### src/rtl/fifo32_8.sv
// rtl/fifo32_8.sv - eight-entry 32-bit synchronous FIFO with ack/err handshake flags
//
// Buffers words from a bursty producer ahead of a 32-bit register stage.
// A binary-encoded EMPTY/NORMAL/FULL state machine resolves each request.
// Every request receives a registered ack or err pulse.
//
// Ports:
//   clk         single clock; all state changes happen on the rising edge
//   reset       synchronous, active-high reset
//   wr_en, din  write request and its data word
//   rd_en       read request
//   dout        registered read data; changes only on an accepted read
//   full, empty decoded from the state register
//   wr_ack/err  write accepted/rejected on the last edge (pulses)
//   rd_ack/err  read accepted/rejected on the last edge (pulses)
//   data_count  number of stored words, 0..DEPTH
module fifo32_8 #(
    parameter int WIDTH = 32,
    parameter int DEPTH = 8,
    parameter int AW    = 3
) (
    input  logic             clk,
    input  logic             reset,
    input  logic             wr_en,
    input  logic [WIDTH-1:0] din,
    input  logic             rd_en,
    output logic [WIDTH-1:0] dout,
    output logic             full,
    output logic             empty,
    output logic             wr_ack,
    output logic             wr_err,
    output logic             rd_ack,
    output logic             rd_err,
    output logic [AW:0]      data_count
);

    typedef enum logic [1:0] {
        ST_EMPTY  = 2'd0,
        ST_NORMAL = 2'd1,
        ST_FULL   = 2'd2
    } state_t;

    localparam logic [AW:0] COUNT_ONE  = (AW+1)'(1);
    localparam logic [AW:0] COUNT_FULL = (AW+1)'(DEPTH);

    state_t           state;
    state_t           state_next;
    logic [WIDTH-1:0] mem [DEPTH];
    logic [AW-1:0]    wp;
    logic [AW-1:0]    rp;
    logic [AW:0]      count_next;
    logic             wr_ok;
    logic             rd_ok;

    // Acceptance depends only on the state before the edge. In EMPTY a
    // concurrent read is rejected because the word being written is not yet
    // readable. In FULL a write is accepted only when a read frees a slot
    // in the same edge.
    always_comb begin
        wr_ok      = 1'b0;
        rd_ok      = 1'b0;
        count_next = data_count;
        state_next = state;
        case (state)
            ST_EMPTY: begin
                wr_ok = wr_en;
            end
            ST_NORMAL: begin
                wr_ok = wr_en;
                rd_ok = rd_en;
            end
            ST_FULL: begin
                rd_ok = rd_en;
                wr_ok = wr_en && rd_en;
            end
            default: ;
        endcase

        case ({wr_ok, rd_ok})
            2'b10:   count_next = data_count + COUNT_ONE;
            2'b01:   count_next = data_count - COUNT_ONE;
            default: ;
        endcase

        if (count_next == '0) begin
            state_next = ST_EMPTY;
        end else if (count_next == COUNT_FULL) begin
            state_next = ST_FULL;
        end else begin
            state_next = ST_NORMAL;
        end
    end

    always_ff @(posedge clk) begin
        if (reset) begin
            state <= ST_EMPTY;
        end else begin
            state <= state_next;
        end
    end

    always_ff @(posedge clk) begin
        if (reset) begin
            wp         <= '0;
            rp         <= '0;
            data_count <= '0;
            dout       <= '0;
            wr_ack     <= 1'b0;
            wr_err     <= 1'b0;
            rd_ack     <= 1'b0;
            rd_err     <= 1'b0;
        end else begin
            data_count <= count_next;
            wr_ack     <= wr_en && wr_ok;
            wr_err     <= wr_en && !wr_ok;
            rd_ack     <= rd_en && rd_ok;
            rd_err     <= rd_en && !rd_ok;
            if (wr_ok) begin
                wp <= wp + 1'b1;
            end
            if (rd_ok) begin
                // In FULL with both requests, wp == rp: this reads the old
                // word while the write below replaces it on the same edge.
                dout <= mem[rp];
                rp   <= rp + 1'b1;
            end
        end
    end

    // Storage is intentionally left out of reset.
    always_ff @(posedge clk) begin
        if (!reset && wr_ok) begin
            mem[wp] <= din;
        end
    end

    assign full  = (state == ST_FULL);
    assign empty = (state == ST_EMPTY);

endmodule
### config.mk
export PLATFORM = asap7
export DESIGN_NAME = fifo32_8
export DESIGN_NICKNAME = d
export VERILOG_FILES = /design/src/rtl/fifo32_8.sv
export SDC_FILE = /design/constraint.sdc
export NUM_CORES = 1
export LEC_CHECK = 0
export ABC_AREA = 0
export BUFFER_PORTS_ARGS = -buffer_cell BUFx2_ASAP7_75t_R
export CAP_MARGIN = 20
export CORE_MARGIN = 0.5
export CORE_UTILIZATION = 55
export CORNER = WC
export CTS_BUF_LIST = BUFx8_ASAP7_75t_R
export DETAILED_ROUTE_END_ITERATION = 6
export GPL_TIMING_DRIVEN = 0
export HOLD_SLACK_MARGIN = 15.0
export PLACE_DENSITY = 0.75
export SYNTH_ARGS = -nofsm -noshare
export SYNTH_HDL_FRONTEND = slang
export SYNTH_SLANG_ARGS = --single-unit
### constraint.sdc
# times in ps, capacitances in fF
create_clock -name clk -period 709 [get_ports clk]
set_input_delay 70.9 -clock clk [delete_from_list [all_inputs] [get_ports clk]]
set_output_delay 70.9 -clock clk [all_outputs]
set_load 1 [all_outputs]
Word level (Yosys, flattened, before mapping) --
Memories as Yosys holds them, arrays and structs flattened. A register that Yosys moved wholly into a read port is not among the register bits. Index checks and enable logic that the tools add are counted.
Operators by class: $add $sub $neg 4, $mul 0, divide/modulo/power cells 0, order comparisons 0, equality and inequality tests 5, shifts and indexed selects 0, mux-type cells 6, bitwise logic cells 0, reduce and logical (&&, ||, !) cells 14
Operator list (number):
- 4-bit one-hot mux with 2 select lines | 1
- 3-bit by 1-bit adder with 3-bit output, second input constant | 2
- 1-bit logical AND | 6
- 2-bit OR reduction | 3
- 4-bit by 1-bit adder with 4-bit output, second input constant | 1
- 2-bit by 1-bit equality test with 1-bit output, second input constant | 2
- 2-bit equality test, second input constant | 2
- 4-bit equality test, second input constant | 1
- 4-bit zero test | 1
- 4-bit by 1-bit subtractor with 4-bit output, second input constant | 1
- 1-bit zero test | 3
- 1-bit 2-to-1 mux | 3
- 2-bit zero test | 1
- 2-bit 2-to-1 mux | 1
- 1-bit one-hot mux with 2 select lines | 1
Word-level totals: register bits 16, bits in latches 0, memory bits (writable) 256, memory bits (read-only) 0, bits of input ports 36, word-level logic and storage cells 38, memories 1
Memories:
- mem | words 8, bits a word 32, read ports 1, clocked after memory_dff 1, wr ports 1, RTL line 48 | logic [WIDTH-1:0] mem [DEPTH];

Longest topological paths before layout --
Gate-level depths: netlist of run 1.
depth after elaboration 7, depth in mapped cells 9

Worst setup path after synthesis of run 1 --
No wires, ideal clock.
kind register -> register, start point register state[1], end point register state[1], library setup time 30.0 ps, arrival time 435.0 ps, required time 679.0 ps, path slack 244.0 ps, stages on the path, launching flop included 10, clock period less this slack 465.0 ps, path through DFFHQNx1 > BUFx4f > XOR2x2 > AND3x2 > FAx1 > INVx1 > OA211x2 > AO21x1 > XNOR2x2 > AND4x1
Between the ends: word-level cells in the longest chain between the ends 7
Ends and longest elaborated chain:
- from (decl) | RTL line 46 | state_t state;
- from (signal assigned) | RTL line 98 | state <= state_next;
- 2-bit by 1-bit equality test with 1-bit output (tied with other cells) | RTL line 64 | case (state)
- 2-bit OR reduction (no source line)
- 1-bit one-hot mux with 2 select lines or 1-bit 2-to-1 mux (tied branches) | RTL line 64
- 2-bit by 1-bit equality test with 1-bit output or 2-bit equality test (tied branches) | RTL line 79 | case ({wr_ok, rd_ok})
- 4-bit one-hot mux with 2 select lines * | RTL line 79
- 4-bit equality test or 4-bit zero test (tied branches) | RTL line 87, 85
- 2-bit 2-to-1 mux or 2-bit OR reduction (tied branches)
Mark *: on every way between the ends. The rest lies on a longest branch, timed or not. A chain may end at the register's enable or synchronous reset.

Final worst setup path of run 1 --
Ends and elaborated chain as after synthesis.

==> impl_metrics.toml, run 1 <==
[status]
outcome = "complete, no violations"

[routing]
num_vias = 13800
postRouteAntennaNets = 0
drt_iter0_markers = 297
wl_um = 4310
wl_per_cell_um = 2.33
post_drt_via_cell_ratio = 7.45
dr.pass1.iters = 6
drc = 0

[clock_network]
cts_setup_buffers = 0
cts_tree = "built"
clk_pin_slew_ps = 22
cts_made_buffers = 38
cts-root-buf = "BUFx8"
clock_latency_ps = 116
cts.sinks = 304
htree_levels = 2
cts_resized = 0
clk_path_buf_depth = 3

[floorplanning]
dieArea_sq_um = 398
coreArea_sq_um = 357
die_w_um = 19.9
io_pins = 78
die_y_um = 19.9
initial_utilization = 0.553
num_rows = 70

[placement]
place_hpwl_um = 2910
port_buffers = 77
dp.cells = 1748
gp_congestion = 0.577

[critical_path]
critical_path_class = "flip-flop to flip-flop"
start_kind = "flip-flop"
worst_ep_required_time_ps = 807
cp.arrival_ps = 573
reg2reg_to = "state[1]"
crit_chain = "BUFx4f -> XOR2x2 -> AND3x2 -> FAx1 -> INVx1 -> OA211x2 -> AO21x1 -> XNOR2x2 -> AND4x1"
cp-end-kind = "flip-flop"
cp.buffers_inverters = 2
critPathMaxFanout = 9
worstRegToRegCells = 9
rrSetupSlack_ps = 234
crit_family = "XOR/XNOR gates"
crit-reg2reg-launch = "state[1]"
slowest_stage = "DFFHQNx1"
cpPeakStageDelay_ps = 79

[cells_and_area]
layout-drive-gt1-share = 0.295
final_cells = 1847
diodes = 0
area_growth_pct = 10.6
postLayoutCoreUtil = 0.611
fin_nets = 1719

[power_and_ir_drop]
pwr-share-comb = 0.226
power_density_nw_per_um2 = 5300
clock_power_share = 0.266
p_leak_nw = 2900
vdd_drop_max_mv = 1.63
internal_power_mw = 0.850
seqPwrFrac = 0.507
finalPower_mw = 1.16
p_sw_mw = 0.304
p_sw_frac = 0.263

[sta]
drv_slew = 0
period_needed_ps = 475
timing.hold.ws_ps = 29.0
finalHoldViolations = 0
clock.fmax_mhz = 2110
rsz0062_at_grt = "no"
tightest_slew_ps = 131
worst_clock_skew_ps = 7.10
tns_ps = 0
finalCritPeriodShare = 0.670
setup_viol_count_final = 0
slew-limit-headroom = 0.589

[synth]
avgSynthCellArea_sq_um = 0.129
yosysWarningCount = 1
postSynthCellCount = 1531
yosysUniqueCellTypes = 31
synthesis.nets = 1568
syn_area_sq_um = 197
ys_ff_latch = 304
yosysSeqAreaShare = 0.449

[global_route]
grt_max_degree = 12
grt_pass1_vias = 12300
grt_pass1_wl_um = 6530
grt_usage = 0.132
overflow = 0

[min_path]
holdPathStages = 3
hold_path_class = "primary input to flip-flop"
worst_hold_path.endpoint = "mem[0][6]"
min-delay-start = "din[6]"

[job]
cap_violations = 0
layout make-up:
type	count	area, sq um
fill	1879	139
inverter	182	7.96
clock inverter	21	0.977
sequential	304	88.6
multi-input combinational	933	88.1
clock buffer	44	7.70
tap	140	4.08
buffer	112	12.7
timing repair buffer	111	8.09
state kept, by name, summed over array words and instances, names as in the netlist:
register	count
mem	256
dout	32
data_count	4
rp	3
wp	3
state	2
rd_ack	1
rd_err	1
wr_ack	1
wr_err	1
cells by family after synthesis:
group	share of synthesized area
AOI/OAI and AO/OA	0.215
xor gates and xnor gates	0.00487
adders and majority gates	0.00103
buffers and inverters	0.105
DFF	0.449
and+or+nand+nor	0.225
how the worst max path moves through the flow:
stage,to,cells after the start,from,slack [ps]
6_report,state[1],9,state[1],234
3_3_place_gp,state[1],9,state[1],233
2_1_floorplan,state[1],9,state[1],244
4_1_cts,state[1],9,state[1],234
5_1_grt,state[1],9,state[1],212
3_5_place_dp,state[1],9,state[1],231
synth_stat cells:
master / count / area, sq um
AO21x2: 19 / 1.94
AND5x1: 1 / 0.117
AOI21x1: 1 / 0.117
OR2x2: 2 / 0.175
AO21x1: 210 / 18.4
BUFx4f: 1 / 0.117
OAI22x1: 1 / 0.146
INVx1: 182 / 7.96
FAx1: 1 / 0.204
OA211x2: 129 / 15.0
OA21x2: 64 / 6.53
AND3x1: 48 / 4.20
OR4x1: 36 / 3.67
NAND2x2: 1 / 0.146
AND4x2: 1 / 0.117
AOI211x1: 1 / 0.175
AND3x2: 1 / 0.102
BUFx2: 53 / 3.86
DFFHQNx1: 304 / 88.6
OR5x1: 2 / 0.233
NAND2x1: 195 / 17.1
XNOR2x2: 5 / 0.802
AO22x1: 1 / 0.131
BUFx6f: 18 / 2.62
BUFx12f: 15 / 3.94
AND2x2: 11 / 0.962
NOR2x1: 194 / 17.0
XOR2x2: 1 / 0.160
OR3x1: 4 / 0.350
BUFx3: 25 / 2.19
AND4x1: 4 / 0.408
per-stage QoR:
stage	worst slack, ps	area, sq um
5_1_grt	212	218
3_5_place_dp	231	207
4_1_cts	234	218
3_3_place_gp	233	207
2_1_floorplan	244	197
6_report	234	218
routing by layer:
layer | track usage | routed length, um
M2 | 0.326 | 1710
M3 | 0.270 | 2090
M4 | 0.0251 | 433
M5 | 0.0215 | 86
M6 | 0 | 0
M7 | 0 | 0
power by group through the flow:
| stage | clock (mW) | combinational [mW] | sequential, mW |
|---|---|---|---|
| 6_report | 0.308 | 0.262 | 0.586 |
| 5_1_grt | 0.322 | 0.276 | 0.591 |
| 4_1_cts | 0.309 | 0.261 | 0.587 |
| 3_5_place_dp | 0 | 0.257 | 0.599 |
| 3_3_place_gp | 0 | 0.255 | 0.598 |
| 2_1_floorplan | 0 | 0.218 | 0.595 |
cell usage in the layout (no fill, tap or decap), drive strengths merged:
cell    netlist  routed
AND5          1       1
AND4          5       5
FA            1       1
AOI211        1       1
XOR2          1       1
OAI22         1       1
AO21        229     229
XNOR2         5       5
NAND2       196     196
OR3           4       4
DFFHQN      304     304
INV         182     203
OA211       129     129
OR2           2       2
AOI21         1       1
OA21         64      64
AO22          1       1
AND3         49      49
NOR2        194     194
OR5           2       2
BUF         112     267
OR4          36      36
AND2         11      11
worst reg2reg max path, stage delays in order, from the launching register on:
cell      delay [ps]
DFFHQNx1          79
BUFx4f            42
XOR2x2            54
AND3x2            38
FAx1              38
INVx1             19
OA211x2           54
AO21x1            37
XNOR2x2           51
AND4x1            45
timing repair:
action / CTS / global route
endpoints found under the hold margin: 259 / 0
endpoints found under the setup margin: 0 / 0
hold buffers: 34 / 0
No activity file was read; power rests on OpenSTA's default activity.
==> run 2: changes to the inputs <==
clock period = 460 ps   (was 709 ps; I/O delays follow)
==> run 2 against run 1 <==
Design area is 1.4% higher. Clock skew increased by 0.58 ps. Cell count is 1.8% higher. Clock-buffer cell count rose by 3. Combinational power is 56% higher. Sequential power is 54% higher. Critical path type unchanged. Largest power group unchanged.
==> impl_metrics.toml, run 2 (same netlist as run 1, synthesis figures left out) <==
[min_path]
holdPathStages = 4
hold_path_class = "primary input to flip-flop"
worst_hold_path.endpoint = "mem[0][6]"
min-delay-start = "din[6]"

[clock_network]
cts_tree = "built"
cts_made_buffers = 38
cts-root-buf = "BUFx8"
clk_path_buf_depth = 3
htree_levels = 2
cts.sinks = 304
clk_pin_slew_ps = 22
clock_latency_ps = 117

[cells_and_area]
num-fill-cells = 1886
area_growth_pct = 12.1
top_register = "mem"
final_cell_mix = "DFFHQNx1 (304), AO21x1 (210), BUFx2 (202), NAND2x1 (195)"
layout-drive-gt1-share = 0.312
fin_nets = 1758
finish.instance_area_sq_um = 221
postLayoutCoreUtil = 0.620
reg_top3 = "mem: 256 flops, dout: 32 flops, data_count: 4 flops"
diodes = 0
largest_register_ff_count = 256
layout_commonest_cell = "DFFHQNx1"

[placement]
gp_congestion = 0.577
place_hpwl_um = 2900
port_buffers = 77
post-place-ws_ps = -15.9
dpl_cell_area_sq_um = 207

[floorplanning]
die_w_um = 19.9
num_rows = 70
coreArea_sq_um = 357
initial_utilization = 0.553
die_y_um = 19.9
dieArea_sq_um = 398
io_pins = 78

[critical_path]
crit_family = "simple AND/OR/NAND/NOR gates"
startpoint = "state[1]"
crit_chain = "BUFx3 -> AO21x2 -> NAND2x2 -> OR5x1 -> BUFx6f -> BUFx6f -> NAND2x1 -> OA21x2"
worstRegToRegCells = 8
slowest_stage = "DFFHQNx1"
crit-reg2reg-launch = "state[1]"
cpPeakStageDelay_ps = 84
critPathMaxFanout = 10
worst_ep_required_time_ps = 557
start_kind = "flip-flop"
cp-end-kind = "flip-flop"
cp.buffers_inverters = 3
cp.arrival_ps = 544
crit_top_cell = "BUFx6f"
reg2reg_to = "mem[7][4]"
rrSetupSlack_ps = 12
critical_path_class = "flip-flop to flip-flop"

[routing]
wl_m2_um = 1710
drc = 0
drt_iter0_markers = 260
wl_m4_um = 403
dr.pass1.iters = 4
post_drt_via_cell_ratio = 7.36
num_vias = 13800
wl_m3_um = 2130
wl_um = 4310
postRouteAntennaNets = 0
wl_per_cell_um = 2.29

[global_route]
grt_pass1_wl_um = 6610
grt_pass1_vias = 12500
overflow = 0
grt_usage = 0.133
grt_max_degree = 12

[sta]
rsz0062_at_grt = "no"
tightest_slew_ps = 129
slew-limit-headroom = 0.597
finalCritPeriodShare = 0.973
worst_clock_skew_ps = 7.68
finalHoldViolations = 0
tns_ps = 0
finalWorstSetupSlack_ps = 12.3
clock.fmax_mhz = 2230
setup_viol_count_final = 0
drv_slew = 0
period_needed_ps = 448

[power_and_ir_drop]
power_density_nw_per_um2 = 8120
finalPower_mw = 1.80
vdd_drop_max_mv = 2.82
p_leak_nw = 2950

[status]
outcome = "complete, no violations"

[job]
cap_violations = 0
[run 2: timing repair]
item	in CTS	in global routing
pin swaps	2	0
gates resized for setup	1	0
setup endpoints to repair	1	194
hold buffers	70	0
hold endpoints to repair	262	0
setup buffers	5	0
[run 2: area by class of cell]
type	count	area [sq um]	area share
clock buffer	47	8.22	0.0372
inverter	182	7.96	0.0360
timing repair buffer	152	11.1	0.0503
clock inverter	13	0.583	0.00264
tap	140	4.08	0.0184
sequential	304	88.6	0.401
multi-input combinational	933	88.2	0.399
buffer	110	12.5	0.0563
[run 2: report_power, final]
group          internal, mW  total, mW  switching (mW)
Combinational         0.234      0.409           0.173
Clock                 0.274      0.484           0.210
Sequential            0.820      0.904          0.0827
[run 2: per-stage QoR]
| stage | instances | hold slack, ps |
|---|---|---|
| after floorplan | 1531 | 37.3 |
| after global placement | 1748 | 82.8 |
| after detailed placement | 1748 | 85.3 |
| after CTS | 1883 | 27.4 |
| after global routing | 1881 | 25.9 |
| final | 1881 | 29.7 |
[run 2: worst min-delay path: cells and delay by family]
kind            cells  cell delay (ps)
compound gates      1               35
buf+inv             3               86
[run 2: worst max path at each step]
| stage | slack (ps) | cells after the start | end |
|---|---|---|---|
| after floorplan | -2 | 9 | state[1] |
| after global placement | -12 | 9 | state[1] |
| after detailed placement | -16 | 9 | state[1] |
| after CTS | 0.07 | 9 | state[1] |
| after global routing | 3 | 7 | mem[1][25] |
| final | 12 | 8 | mem[7][4] |
[run 2: metal layers]
metal	part of all wire	vias to the layer above	GRT usage
M1	-	5397	-
M2	0.40	7552	0.329
M3	0.49	802	0.277
M4	0.093	92	0.0214
M5	0.018	0	0.0195
M6	0	0	0
M7	0	-	0
